<file path="src/rtl/ysyx_25060166_ifu_prefetch.sv">
// ---------------------------------------------------------------------------
// ysyx_25060166_ifu_prefetch
//
// Instruction fetch unit with a small prefetch queue. It owns the fetch PC and
// issues one instruction-memory request at a time over a valid/ready
// handshake. Each returned instruction is queued with its PC and handed to the
// IDU over a valid/ready interface. A redirect (jump/branch) flushes the queue
// and discards any response that is still in flight.
//
// Parameters:
//   XLEN     address / PC width
//   INST_W   instruction width
//   DEPTH    prefetch queue entries (power of two, >= 2)
//   RESET_PC fetch PC after reset
//
// Ports:
//   clk             rising-edge clock
//   rst             asynchronous active-low reset
//   mem_req_valid   fetch request valid
//   mem_req_ready   memory accepts the request
//   mem_req_addr    fetch address (word aligned)
//   mem_rsp_valid   response valid (always accepted, no ready)
//   mem_rsp_data    returned instruction
//   redirect_valid  jump/branch taken (one-cycle pulse)
//   redirect_pc     new fetch PC
//   inst_valid      queue head valid
//   inst_ready      IDU consumes the head
//   inst_data       head instruction
//   inst_pc         head PC
//
// Optional feature (macro YSYX_25060166_IFU_PERF_EN):
//   perf_fetch_cnt  responses pushed into the queue (saturating)
//   perf_drop_cnt   responses discarded after a redirect (saturating)
// ---------------------------------------------------------------------------
module ysyx_25060166_ifu_prefetch #(
  parameter int              XLEN     = 32,
  parameter int              INST_W   = 32,
  parameter int              DEPTH    = 4,
  parameter logic [XLEN-1:0] RESET_PC = 32'h8000_0000
) (
  input  logic              clk,
  input  logic              rst,
  output logic              mem_req_valid,
  input  logic              mem_req_ready,
  output logic [XLEN-1:0]   mem_req_addr,
  input  logic              mem_rsp_valid,
  input  logic [INST_W-1:0] mem_rsp_data,
  input  logic              redirect_valid,
  input  logic [XLEN-1:0]   redirect_pc,
  output logic              inst_valid,
  input  logic              inst_ready,
  output logic [INST_W-1:0] inst_data,
  output logic [XLEN-1:0]   inst_pc
`ifdef YSYX_25060166_IFU_PERF_EN
  ,
  output logic [31:0]       perf_fetch_cnt,
  output logic [31:0]       perf_drop_cnt
`endif
);

  localparam int PTR_W = $clog2(DEPTH);
  localparam logic [PTR_W:0] FULL_CNT = (PTR_W + 1)'(DEPTH);

  typedef enum logic [1:0] {ST_IDLE, ST_REQ, ST_WAIT, ST_DROP} state_t;

  state_t            state, state_next;
  logic [XLEN-1:0]   fetch_pc;
  logic [XLEN-1:0]   req_addr;
  logic              drop_pending;
  logic [PTR_W:0]    count;
  logic [PTR_W-1:0]  rd_ptr, wr_ptr;
  logic [INST_W-1:0] data_q [DEPTH];
  logic [XLEN-1:0]   pc_q   [DEPTH];

  logic handshake, push, pop, drop_rsp;
  logic unused_redirect_low;

  // The target's low two bits are forced to zero, so they are never needed.
  assign unused_redirect_low = ^redirect_pc[1:0];

  assign handshake = (state == ST_REQ) && mem_req_ready;
  // A response arriving together with a redirect belongs to the old path.
  assign push      = (state == ST_WAIT) && mem_rsp_valid && !redirect_valid;
  assign drop_rsp  = mem_rsp_valid &&
                     ((state == ST_DROP) || ((state == ST_WAIT) && redirect_valid));
  assign pop       = inst_valid && inst_ready && !redirect_valid;

  assign mem_req_valid = (state == ST_REQ);
  // Registered request address so it stays put while a redirect updates fetch_pc.
  assign mem_req_addr  = req_addr;
  assign inst_valid    = (count != '0);
  assign inst_data     = data_q[rd_ptr];
  assign inst_pc       = pc_q[rd_ptr];

  // A request is only started when the queue has room for its response, so a
  // push can never overflow even though responses have no backpressure.
  always_comb begin
    state_next = state;
    unique case (state)
      ST_IDLE: if (!redirect_valid && (count < FULL_CNT)) state_next = ST_REQ;
      ST_REQ:  if (mem_req_ready)
                 state_next = (drop_pending || redirect_valid) ? ST_DROP : ST_WAIT;
      ST_WAIT: if (mem_rsp_valid)       state_next = ST_IDLE;
               else if (redirect_valid) state_next = ST_DROP;
      ST_DROP: if (mem_rsp_valid)       state_next = ST_IDLE;
      default: state_next = ST_IDLE;
    endcase
  end

  // FSM state, fetch PC, request address and the drop-pending marker. A
  // redirect while a request waits for ready leaves that request untouched and
  // arranges for its response to be thrown away instead.
  always_ff @(posedge clk or negedge rst) begin
    if (!rst) begin
      state        <= ST_IDLE;
      fetch_pc     <= {RESET_PC[XLEN-1:2], 2'b00};
      req_addr     <= {RESET_PC[XLEN-1:2], 2'b00};
      drop_pending <= 1'b0;
    end else begin
      state <= state_next;
      if ((state == ST_IDLE) && (state_next == ST_REQ)) req_addr <= fetch_pc;
      if (redirect_valid)
        fetch_pc <= {redirect_pc[XLEN-1:2], 2'b00};
      else if (handshake && !drop_pending)
        fetch_pc <= fetch_pc + XLEN'(4);
      if ((state == ST_REQ) && redirect_valid && !mem_req_ready)
        drop_pending <= 1'b1;
      else if ((state == ST_DROP) && mem_rsp_valid)
        drop_pending <= 1'b0;
    end
  end

  // Prefetch queue. A redirect empties it and overrides any same-cycle push or
  // pop; pointers wrap naturally because DEPTH is a power of two.
  always_ff @(posedge clk or negedge rst) begin
    if (!rst) begin
      count  <= '0;
      rd_ptr <= '0;
      wr_ptr <= '0;
      for (int i = 0; i < DEPTH; i++) begin
        data_q[i] <= '0;
        pc_q[i]   <= '0;
      end
    end else if (redirect_valid) begin
      count  <= '0;
      rd_ptr <= '0;
      wr_ptr <= '0;
    end else begin
      if (push) begin
        data_q[wr_ptr] <= mem_rsp_data;
        pc_q[wr_ptr]   <= req_addr;
        wr_ptr         <= wr_ptr + PTR_W'(1);
      end
      if (pop) rd_ptr <= rd_ptr + PTR_W'(1);
      unique case ({push, pop})
        2'b10:   count <= count + (PTR_W + 1)'(1);
        2'b01:   count <= count - (PTR_W + 1)'(1);
        default: count <= count;
      endcase
    end
  end

`ifdef YSYX_25060166_IFU_PERF_EN
  // Saturating event counters, cleared by reset only.
  always_ff @(posedge clk or negedge rst) begin
    if (!rst) begin
      perf_fetch_cnt <= '0;
      perf_drop_cnt  <= '0;
    end else begin
      if (push && (perf_fetch_cnt != 32'hFFFF_FFFF))
        perf_fetch_cnt <= perf_fetch_cnt + 32'd1;
      if (drop_rsp && (perf_drop_cnt != 32'hFFFF_FFFF))
        perf_drop_cnt <= perf_drop_cnt + 32'd1;
    end
  end
`endif

endmodule

</file>
<file path="config.mk">
export PLATFORM = ihp-sg13g2
export DESIGN_NAME = ysyx_25060166_ifu_prefetch
export DESIGN_NICKNAME = d
export VERILOG_FILES = /design/src/rtl/ysyx_25060166_ifu_prefetch.sv
export SDC_FILE = /design/constraint.sdc
export NUM_CORES = 1
export LEC_CHECK = 0
export BUFFER_PORTS_ARGS = -buffer_cell sg13g2_buf_2
export CAP_MARGIN = 10
export CORE_MARGIN = 35
export CORE_UTILIZATION = 35
export DETAILED_ROUTE_END_ITERATION = 8
export MAX_ROUTING_LAYER = Metal4
export SETUP_SLACK_MARGIN = 0.1
export SLEW_MARGIN = 20
export SYNTH_ARGS = -nofsm -noshare
export SYNTH_HDL_FRONTEND = slang
export SYNTH_SLANG_ARGS = --single-unit
</file>
<file path="constraint.sdc">
create_clock -name clk -period 1.85 [get_ports clk]
set_input_delay 0.0925 -clock clk [delete_from_list [all_inputs] [get_ports clk]]
set_output_delay 0.0925 -clock clk [all_outputs]
set_load 0.02 [all_outputs]
</file>
==> flow_metrics.env, run 1 <==
export IMPL_drive_above_1_share=0.200
export IMPL_final_util=0.423
export IMPL_reg2reg_setup_slack_ps=330
export IMPL_comb_power_share=0.187
export IMPL_worst_path_max_fanout=8
export IMPL_cts_setup_buffers=0
export IMPL_cts_htree_levels=3
export IMPL_slew_viol_final=0
export IMPL_placementRows=71
export IMPL_pre_cts_ws_ps=329
export IMPL_max_freq_mhz=645
export IMPL_hp_start="mem_rsp_valid"
export IMPL_hold_buffers=65
export IMPL_worstPathRequired_ps=1760
export IMPL_metal2Wirelength_um=26400
export IMPL_final_antenna_net_count=0
export IMPL_die_x_um=344
export IMPL_io_buffers=161
export IMPL_via_per_inst=6.62
export IMPL_p_leak_nw=2880
export IMPL_worst_slew_pin_slew_ps=325
export IMPL_coreArea_um2=73300
export IMPL_fillers=4127
export IMPL_hold_depth=3
export IMPL_net_switching_power_mw=4.44
export IMPL_max_cap_viol_count=0
export IMPL_gr_total_overflow=0
export IMPL_synth_warnings=1
export IMPL_grt_max_degree=9
export IMPL_first_pass_iters=5
export IMPL_place_hpwl_um=39200
export IMPL_stdcell_area_um2=31000
export IMPL_area_growth_pct=18.5
export IMPL_clock_path_buffers=3
export IMPL_cts_tree="done"
export IMPL_wl_metal3_um=25100
export IMPL_drv_fanout=0
export IMPL_initial_core_util=0.357
export IMPL_numCtsBuffers=49
export IMPL_synthCells=953
export IMPL_wl_per_cell_um=39.9
export IMPL_regArea_um2=15600
export IMPL_cp_start_kind="register"
export IMPL_nWellTaps=0
export IMPL_drt_total_wl_um=51900
export IMPL_grt_pass1_vias=9928
export IMPL_power_density_nw_per_um2=683
export IMPL_slew_headroom=0.870
export IMPL_syn_avg_cell_area_um2=27.5
export IMPL_root_buffer="buf_8"
export IMPL_worst_slack_ps=299
export IMPL_rsz0062_at_grt="no"
export IMPL_r2r_cells=6
export IMPL_p_seq_frac=0.555
export IMPL_reg2reg_from="state[0]"
export IMPL_drcViolationCount=0
export IMPL_synth_seq_cells=318
export IMPL_whs_endpoint="state[0]"
export IMPL_final_nets=1372
export IMPL_vias=8617
export IMPL_final_common_cell="dfrbpq_1"
export IMPL_wl_metal4_um=330
export IMPL_yosysUniqueCellTypes=32
export IMPL_irDropWorstVdd_v=0.0103
export IMPL_setup_viol=0
export IMPL_worst_setup_path_end_kind="output pin"
export IMPL_die_h_um=344
export IMPL_io_pins=168
export IMPL_clk_latency_ps=320
export IMPL_hold_class="in2reg"
export IMPL_r2r_end="pc_q[69]"
export IMPL_die_area_um2=118000
export IMPL_postPlaceCellArea_um2=27900
export IMPL_swShare=0.209
export IMPL_fin_crit_sh=0.838
export IMPL_status="finished clean"
export IMPL_internal_power_mw=16.7
export IMPL_multi_input_area_um2=9590
export IMPL_n_antenna_cell=0
export IMPL_fin_worst_skew_ps=6.93
export IMPL_ys_seq_area_frac=0.595
export IMPL_power_share_clock=0.258
export IMPL_path_class="reg2out"
export IMPL_clk_pin_slew_ps=30
export IMPL_syn_cell_area_um2=26200
export IMPL_timing_setup_tns_ps=0
export IMPL_drtIter0Drc=331
export IMPL_layout_common_cells="dfrbpq_1 (318), mux2_1 (278), buf_2 (190)"
export IMPL_grtUsageTotal=0.0785
export IMPL_worstPathArrival_ps=1460
export IMPL_fin_crit_ps=1550
export IMPL_place_gp_congestion=0.662
export IMPL_finalHoldViolCount=0
export IMPL_antenna_found_initial=0
export IMPL_grt_pass1_wl_um=77200
export IMPL_clkSinkCount=318
export IMPL_cts_resized=0
-- cell usage after synthesis --
| cell | number | area (um^2) |
|---|---|---|
| nor2b_2 | 1 | 12.7 |
| nand2_1 | 41 | 298 |
| xor2_1 | 10 | 145 |
| dfrbpq_1 | 318 | 15600 |
| a221oi_1 | 1 | 14.5 |
| nor3_1 | 7 | 63.5 |
| buf_4 | 16 | 232 |
| xnor2_1 | 24 | 348 |
| nand3_1 | 8 | 72.6 |
| and4_1 | 4 | 58.1 |
| tielo | 1 | 7.26 |
| or4_1 | 1 | 14.5 |
| a21oi_1 | 6 | 54.4 |
| nor2b_1 | 7 | 63.5 |
| a21o_1 | 2 | 25.4 |
| buf_8 | 15 | 354 |
| and3_1 | 5 | 63.5 |
| buf_1 | 30 | 218 |
| nor2_1 | 13 | 94.3 |
| mux2_1 | 278 | 5040 |
| nor4_2 | 10 | 218 |
| buf_2 | 17 | 154 |
| nand3b_1 | 1 | 12.7 |
| and2_1 | 6 | 54.4 |
| or3_1 | 1 | 12.7 |
| o21ai_1 | 32 | 290 |
| mux4_1 | 62 | 2360 |
| nor4_1 | 9 | 98.0 |
| nand2b_1 | 3 | 27.2 |
| inv_1 | 11 | 59.9 |
| or2_1 | 2 | 18.1 |
| nand4_1 | 11 | 120 |
-- power by group through the flow --
stage	clock [mW]	sequential, mW	combinational (mW)
5_1_grt	5.78	11.9	4.30
3_5_place_dp	0	11.9	3.97
3_3_place_gp	0	11.8	3.96
4_1_cts	5.53	11.8	4.09
6_report	5.46	11.8	3.96
2_1_floorplan	0	11.7	2.42
-- how the worst max path moves through the flow --
stage	cells after the start	start	to	slack [ps]
after global routing	4	rd_ptr[0]	inst_pc[24]	130
final	4	rd_ptr[0]	inst_pc[24]	300
after detailed placement	6	state[0]	pc_q[90]	330
after global placement	7	state[0]	fetch_pc[22]	350
after floorplan	7	state[0]	fetch_pc[30]	610
after CTS	4	rd_ptr[0]	inst_pc[24]	190
-- critical path, stage by stage, from the launching register on --
cell and delay [ps]:
dfrbpq_1 180, buf_2 190, buf_1 320, mux4_1 330, buf_2 120
-- per-layer routing --
layer   global-route usage  share of wire
Metal5                   -              0
Metal4                   0         0.0064
Metal3              0.0999           0.48
Metal2               0.130           0.51
-- cell families (layout without fill, tap and decap cells) --
family / after synthesis / after routing / share of synthesized area
AO/OA/AOI/OAI: 41 / 41 / 0.0147
other: 1 / 4 / 0.000277
XOR/XNOR: 34 / 34 / 0.0188
buffers and inverters: 89 / 434 / 0.0389
AND/OR/NAND/NOR: 130 / 130 / 0.0497
flip-flops: 318 / 318 / 0.595
multiplexers: 340 / 340 / 0.283
-- state kept, by name, indices dropped and copies added (netlist names) --
register	count
pc_q	120
count	3
fetch_pc	30
data_q	128
rd_ptr	2
state	2
mem_req_addr	30
drop_pending	1
wr_ptr	2
-- layout make-up --
type,count,share of cell area
clock buffers,49,0.0653
clock inverters,1,0.000234
inverters,11,0.00193
multi-input cells,545,0.309
flip-flops and latches,318,0.502
tie cells,4,0.000936
repair buffers,373,0.121
-- stage by stage --
step                hold slack (ps)  cells  total power [mW]
finish                         53.9   1301              21.2
global route                   18.0   1301              22.0
CTS                            13.4   1301              21.4
detailed placement              262   1186              15.8
global placement                265   1186              15.8
floorplan                       190    956              14.1
(Power assumes the default switching activity.)
==> inputs of run 2 (changes only) <==
Clock period 1.85 ns to 1.3 ns, I/O delays scaled along.
==> run 2 against run 1 <==
  * Clock power increased by 42%
  * Non-clock buffer count increased by 71
  * Core utilization increased by 3.1 points
  * Critical path type unchanged
  * Cell count increased by 5.5%
  * Largest power group unchanged
==> flow_metrics.env, run 2 (synthesis results as in run 1) <==
export IMPL_drv_fanout=0
export IMPL_clkSinkCount=318
export IMPL_n_antenna_cell=0
export IMPL_worst_slew_pin_slew_ps=260
export IMPL_swShare=0.209
export IMPL_grtUsageTotal=0.0786
export IMPL_finalHoldViolCount=0
export IMPL_worst_setup_path_end_kind="output pin"
export IMPL_antenna_found_initial=0
export IMPL_clk_pin_slew_ps=30
export IMPL_clock_path_buffers=3
export IMPL_path_class="reg2out"
export IMPL_rsz0062_at_grt="yes"
export IMPL_final_nets=1443
export IMPL_place_hpwl_um=39800
export IMPL_max_cap_viol_count=0
export IMPL_top_register="data_q"
export IMPL_cp_start_kind="register"
export IMPL_layout_common_cells="dfrbpq_1 (302), mux2_1 (278), buf_2 (154)"
export IMPL_reg2reg_from="state[1]"
export IMPL_reg2reg_setup_slack_ps=90
export IMPL_pre_cts_ws_ps=-26.8
export IMPL_worst_slack_ps=76.2
export IMPL_cts_tree="done"
export IMPL_fin_worst_skew_ps=11.7
export IMPL_comb_power_share=0.220
export IMPL_place_gp_congestion=0.654
export IMPL_final_common_cell="dfrbpq_1"
export IMPL_final_util=0.454
export IMPL_slew_viol_final=0
export IMPL_via_per_inst=6.43
export IMPL_vias=8828
export IMPL_first_pass_iters=4
export IMPL_worstPathRequired_ps=1240
export IMPL_r2r_cells=6
export IMPL_slew_headroom=0.896
export IMPL_area_growth_pct=27.1
export IMPL_io_pins=168
export IMPL_grt_max_degree=9
export IMPL_die_x_um=344
export IMPL_gr_total_overflow=0
export IMPL_r2r_end="data_q[50]"
export IMPL_die_h_um=344
export IMPL_fin_crit_ps=1220
export IMPL_largest_reg_flops=128
export IMPL_irDropWorstVdd_v=0.0163
export IMPL_final_antenna_net_count=0
export IMPL_reg_top3="data_q (128), pc_q (120)"
export IMPL_internal_power_mw=24.8
export IMPL_hold_class="in2async"
export IMPL_worstPathArrival_ps=1160
export IMPL_max_freq_mhz=817
export IMPL_power_density_nw_per_um2=942
export IMPL_timing_setup_tns_ps=0
export IMPL_p_seq_frac=0.534
export IMPL_cts_htree_levels=3
export IMPL_status="finished clean"
export IMPL_worst_path_max_fanout=8
export IMPL_power_share_clock=0.247
export IMPL_grt_pass1_vias=10036
export IMPL_fin_crit_sh=0.941
export IMPL_die_area_um2=118000
export IMPL_net_switching_power_mw=6.55
export IMPL_drt_total_wl_um=52800
export IMPL_drtIter0Drc=296
export IMPL_coreArea_um2=73300
export IMPL_drcViolationCount=0
export IMPL_critPathLaunch="rd_ptr[0]"
export IMPL_placementRows=71
export IMPL_root_buffer="buf_8"
export IMPL_setup_viol=0
export IMPL_numCtsBuffers=49
export IMPL_wl_per_cell_um=38.5
export IMPL_p_leak_nw=2800
export IMPL_clk_latency_ps=320
export IMPL_io_buffers=161
export IMPL_nWellTaps=0
export IMPL_drive_above_1_share=0.268
export IMPL_placedCellCount=1222
export IMPL_fin_cells=1372
export IMPL_grt_pass1_wl_um=77500
export IMPL_initial_core_util=0.357
[run 2: cell types whose count changed in the layout (fill, tap and decap cells not counted), moves of 6 or more]
cell and change:
buf_4 +27, nor4_1 -8, dfrbpq_1 -16, buf_16 +6, nor4_2 +8, buf_8 +74
dfrbpq_2 +16, buf_2 -36
[run 2: routing by layer]
layer	global-route usage	vias up	wire length, um
Metal2	0.133	4128	27700
Metal5	-	-	0
Metal3	0.0981	55	24900
Metal1	-	4645	-
Metal4	0	0	240
[run 2: power groups by stage]
stage               clock, mW  sequential, mW  combinational [mW]
floorplan                   0            16.7                3.44
global placement            0            16.8                5.86
detailed placement          0            16.8                5.87
CTS                      7.83            16.7                6.25
global route             8.18            16.9                7.39
finish                   7.73            16.7                6.90
[run 2: per-stage QoR]
stage / hold slack (ps) / area [um^2] / total power [mW]
after floorplan: 162 / 26200 / 20.1
after global placement: 235 / 28800 / 22.7
after detailed placement: 233 / 28800 / 22.7
after CTS: 49.6 / 32400 / 30.8
after global routing: 41.8 / 33300 / 32.5
final: 57.0 / 33300 / 31.4
[run 2: worst max path at each step]
stage               slack, ps       endpoint  depth (start not counted)
floorplan                 100   fetch_pc[25]                          8
global placement           30     data_q[73]                          7
detailed placement        -30     data_q[67]                          6
CTS                        30  inst_data[15]                          4
global route              -10  inst_data[17]                          4
finish                     80  inst_data[17]                          4
[run 2: worst max-delay path, stage by stage (launching register included)]
cell      delay [ps]
dfrbpq_2         220
buf_8            120
buf_4            130
mux4_1           250
buf_2            110
[run 2: area by class of cell]
cell class,count,area (um^2)
Clock buffer,49,2030
Clock inverter,1,7.26
Fill cell,3988,40000
Inverter,11,59.9
Multi-Input combinational cell,545,9710
Sequential cell,318,15600
Tie cell,4,29.0
Timing Repair Buffer,444,5840
[run 2: timing repair]
action,in CTS,in global routing
setup endpoints to repair,273,246
endpoints found under the hold margin,163,0
pin swaps,6,34
setup buffers,9,24
hold buffers,67,0
gates resized for setup,47,80
==> inputs of run 3 (changes only) <==
Settings changed: REMOVE_ABC_BUFFERS set to 1.
==> run 3 against run 2 <==
  * Fmax fell by 0.67%
  * Core utilization rose by 1.9 points
  * Worst setup slack got worse by 8.2 ps
  * Combinational power rose by 9.0%
  * Global-route usage rose by 0.24 points
  * Sequential cell count did not move
  * Register-to-register slack improved by 30 ps
  * Die area did not move
  * Via count rose by 3.8%
  * Worst hold slack got worse by 18 ps
  * Non-clock buffer count rose by 31
  * Routed wire length rose by 3.2%
  * Critical endpoint is now inst_data[1]
  * Largest cell class unchanged
==> flow_metrics.env, run 3 (synthesis results as in run 1) <==
export IMPL_postPlaceCellArea_um2=29200
export IMPL_worstPathArrival_ps=1170
export IMPL_worst_setup_path_end_kind="output pin"
export IMPL_final_nets=1474
export IMPL_layout_common_cells="dfrbpq_1 (306), mux2_1 (278), buf_2 (140)"
export IMPL_gr_total_overflow=0
export IMPL_setup_viol=0
export IMPL_cts_tree="done"
export IMPL_timing_setup_tns_ps=0
export IMPL_first_pass_iters=4
export IMPL_top_register="data_q"
export IMPL_pre_cts_ws_ps=-41.5
export IMPL_io_buffers=161
export IMPL_r2r_end="data_q[117]"
export IMPL_slowest_delay_ps=270
export IMPL_grtUsageTotal=0.0810
export IMPL_clk_pin_slew_ps=30
export IMPL_placementRows=71
export IMPL_worst_slew_pin_slew_ps=234
export IMPL_worstPathRequired_ps=1240
export IMPL_power_share_clock=0.243
export IMPL_internal_power_mw=25.3
export IMPL_status="finished clean"
export IMPL_nWellTaps=0
export IMPL_max_cap_viol_count=0
export IMPL_critPathLaunch="rd_ptr[0]"
export IMPL_hold_ws_ps=39.5
export IMPL_cp_start_kind="register"
export IMPL_die_area_um2=118000
export IMPL_crit_family="buffers and inverters"
export IMPL_metal2Wirelength_um=28900
export IMPL_numCtsBuffers=49
export IMPL_drtIter0Drc=262
export IMPL_fin_cells=1403
export IMPL_grt_pass1_wl_um=80100
export IMPL_drive_above_1_share=0.268
export IMPL_vias=9167
export IMPL_comb_power_share=0.235
export IMPL_crit_top_cell="buf_16"
export IMPL_die_h_um=344
export IMPL_coreArea_um2=73300
export IMPL_drcViolationCount=0
export IMPL_reg2reg_from="state[0]"
export IMPL_fin_worst_skew_ps=7.54
export IMPL_irDropWorstVdd_v=0.0133
export IMPL_clk_latency_ps=320
export IMPL_grt_max_degree=9
export IMPL_critical_path_buf_inv_count=4
export IMPL_hp_start="redirect_valid"
export IMPL_fin_crit_ps=1230
export IMPL_clkSinkCount=318
export IMPL_power_mw=32.1
export IMPL_hold_class="in2reg"
export IMPL_reg2reg_setup_slack_ps=120
export IMPL_grt_pass1_vias=10396
export IMPL_fin_crit_sh=0.948
export IMPL_clock_path_buffers=3
export IMPL_net_switching_power_mw=6.74
export IMPL_max_freq_mhz=812
export IMPL_placedCellCount=1231
export IMPL_drv_fanout=0
export IMPL_n_antenna_cell=0
export IMPL_final_antenna_net_count=0
export IMPL_cp_cell_sequence="buf_16 -> buf_16 -> buf_16 -> mux4_1 -> buf_8"
export IMPL_area_growth_pct=32.4
export IMPL_die_x_um=344
export IMPL_final_common_cell="dfrbpq_1"
export IMPL_place_gp_congestion=0.650
export IMPL_whs_endpoint="wr_ptr[0]"
export IMPL_path_class="reg2out"
export IMPL_topRoutingLayerUsed="Metal4"
export IMPL_rsz0062_at_grt="yes"
export IMPL_hold_depth=3
export IMPL_slew_viol_final=0
export IMPL_crit_slowest_cell="mux4_1"
export IMPL_initial_core_util=0.357
export IMPL_place_hpwl_um=40300
export IMPL_p_leak_nw=2760
export IMPL_slew_headroom=0.907
export IMPL_cts_htree_levels=3
export IMPL_worst_slack_ps=68.0
export IMPL_drt_total_wl_um=54500
export IMPL_swShare=0.210
export IMPL_wl_per_cell_um=38.8
export IMPL_p_seq_frac=0.522
export IMPL_io_pins=168
export IMPL_finalHoldViolCount=0
export IMPL_power_density_nw_per_um2=925
export IMPL_largest_reg_flops=128
export IMPL_final_util=0.473
export IMPL_antenna_found_initial=0
export IMPL_wl_metal3_um=25400
export IMPL_r2r_cells=7
export IMPL_reg_top3="data_q (128), pc_q (120)"
export IMPL_stdcell_area_um2=34700
export IMPL_via_per_inst=6.53
export IMPL_worst_path_max_fanout=8
export IMPL_wl_metal4_um=164
export IMPL_root_buffer="buf_8"
-- run 3: layout make-up --
type,instances,area [um^2]
inverters,11,59.9
clock buffers,49,2030
multi-input cells,545,9720
fillers,3870,38600
repair buffers,475,7220
flip-flops and latches,318,15600
clock inverters,1,7.26
tie cells,4,29.0
-- run 3: power by group through the flow --
stage	Combinational [mW]	Clock [mW]	Sequential, mW
floorplan	3.43	0	16.9
global placement	5.99	0	16.8
detailed placement	6.01	0	16.9
CTS	7.21	7.87	16.7
global route	8.02	8.21	16.9
finish	7.52	7.79	16.7
-- run 3: worst max path at each step --
| stage | to | cells after the start |
|---|---|---|
| after floorplan | data_q[64] | 4 |
| after global placement | pc_q[79] | 5 |
| after detailed placement | pc_q[82] | 5 |
| after CTS | inst_data[31] | 5 |
| after global routing | inst_data[13] | 5 |
| final | inst_data[1] | 5 |
-- run 3: timing repair --
action                     in CTS  in global routing
gates resized for setup        87                 92
setup buffers                  17                 38
pin swaps                       9                 31
setup endpoints to repair     292                307
hold endpoints to repair      164                  0
hold buffers                   67                  0
-- run 3: worst reg2reg max path, stage delays in order (launching register included) --
cell and delay (ps):
dfrbpq_2 200, buf_1 80, nor4_2 170, and2_2 160, buf_8 100, buf_16 100, buf_16 90, mux2_1 150
-- run 3: per-layer routing --
metal	GRT usage	vias up
Metal1	-	4705
Metal2	0.138	4422
Metal3	0.101	40
Metal4	0	0
Metal5	-	-
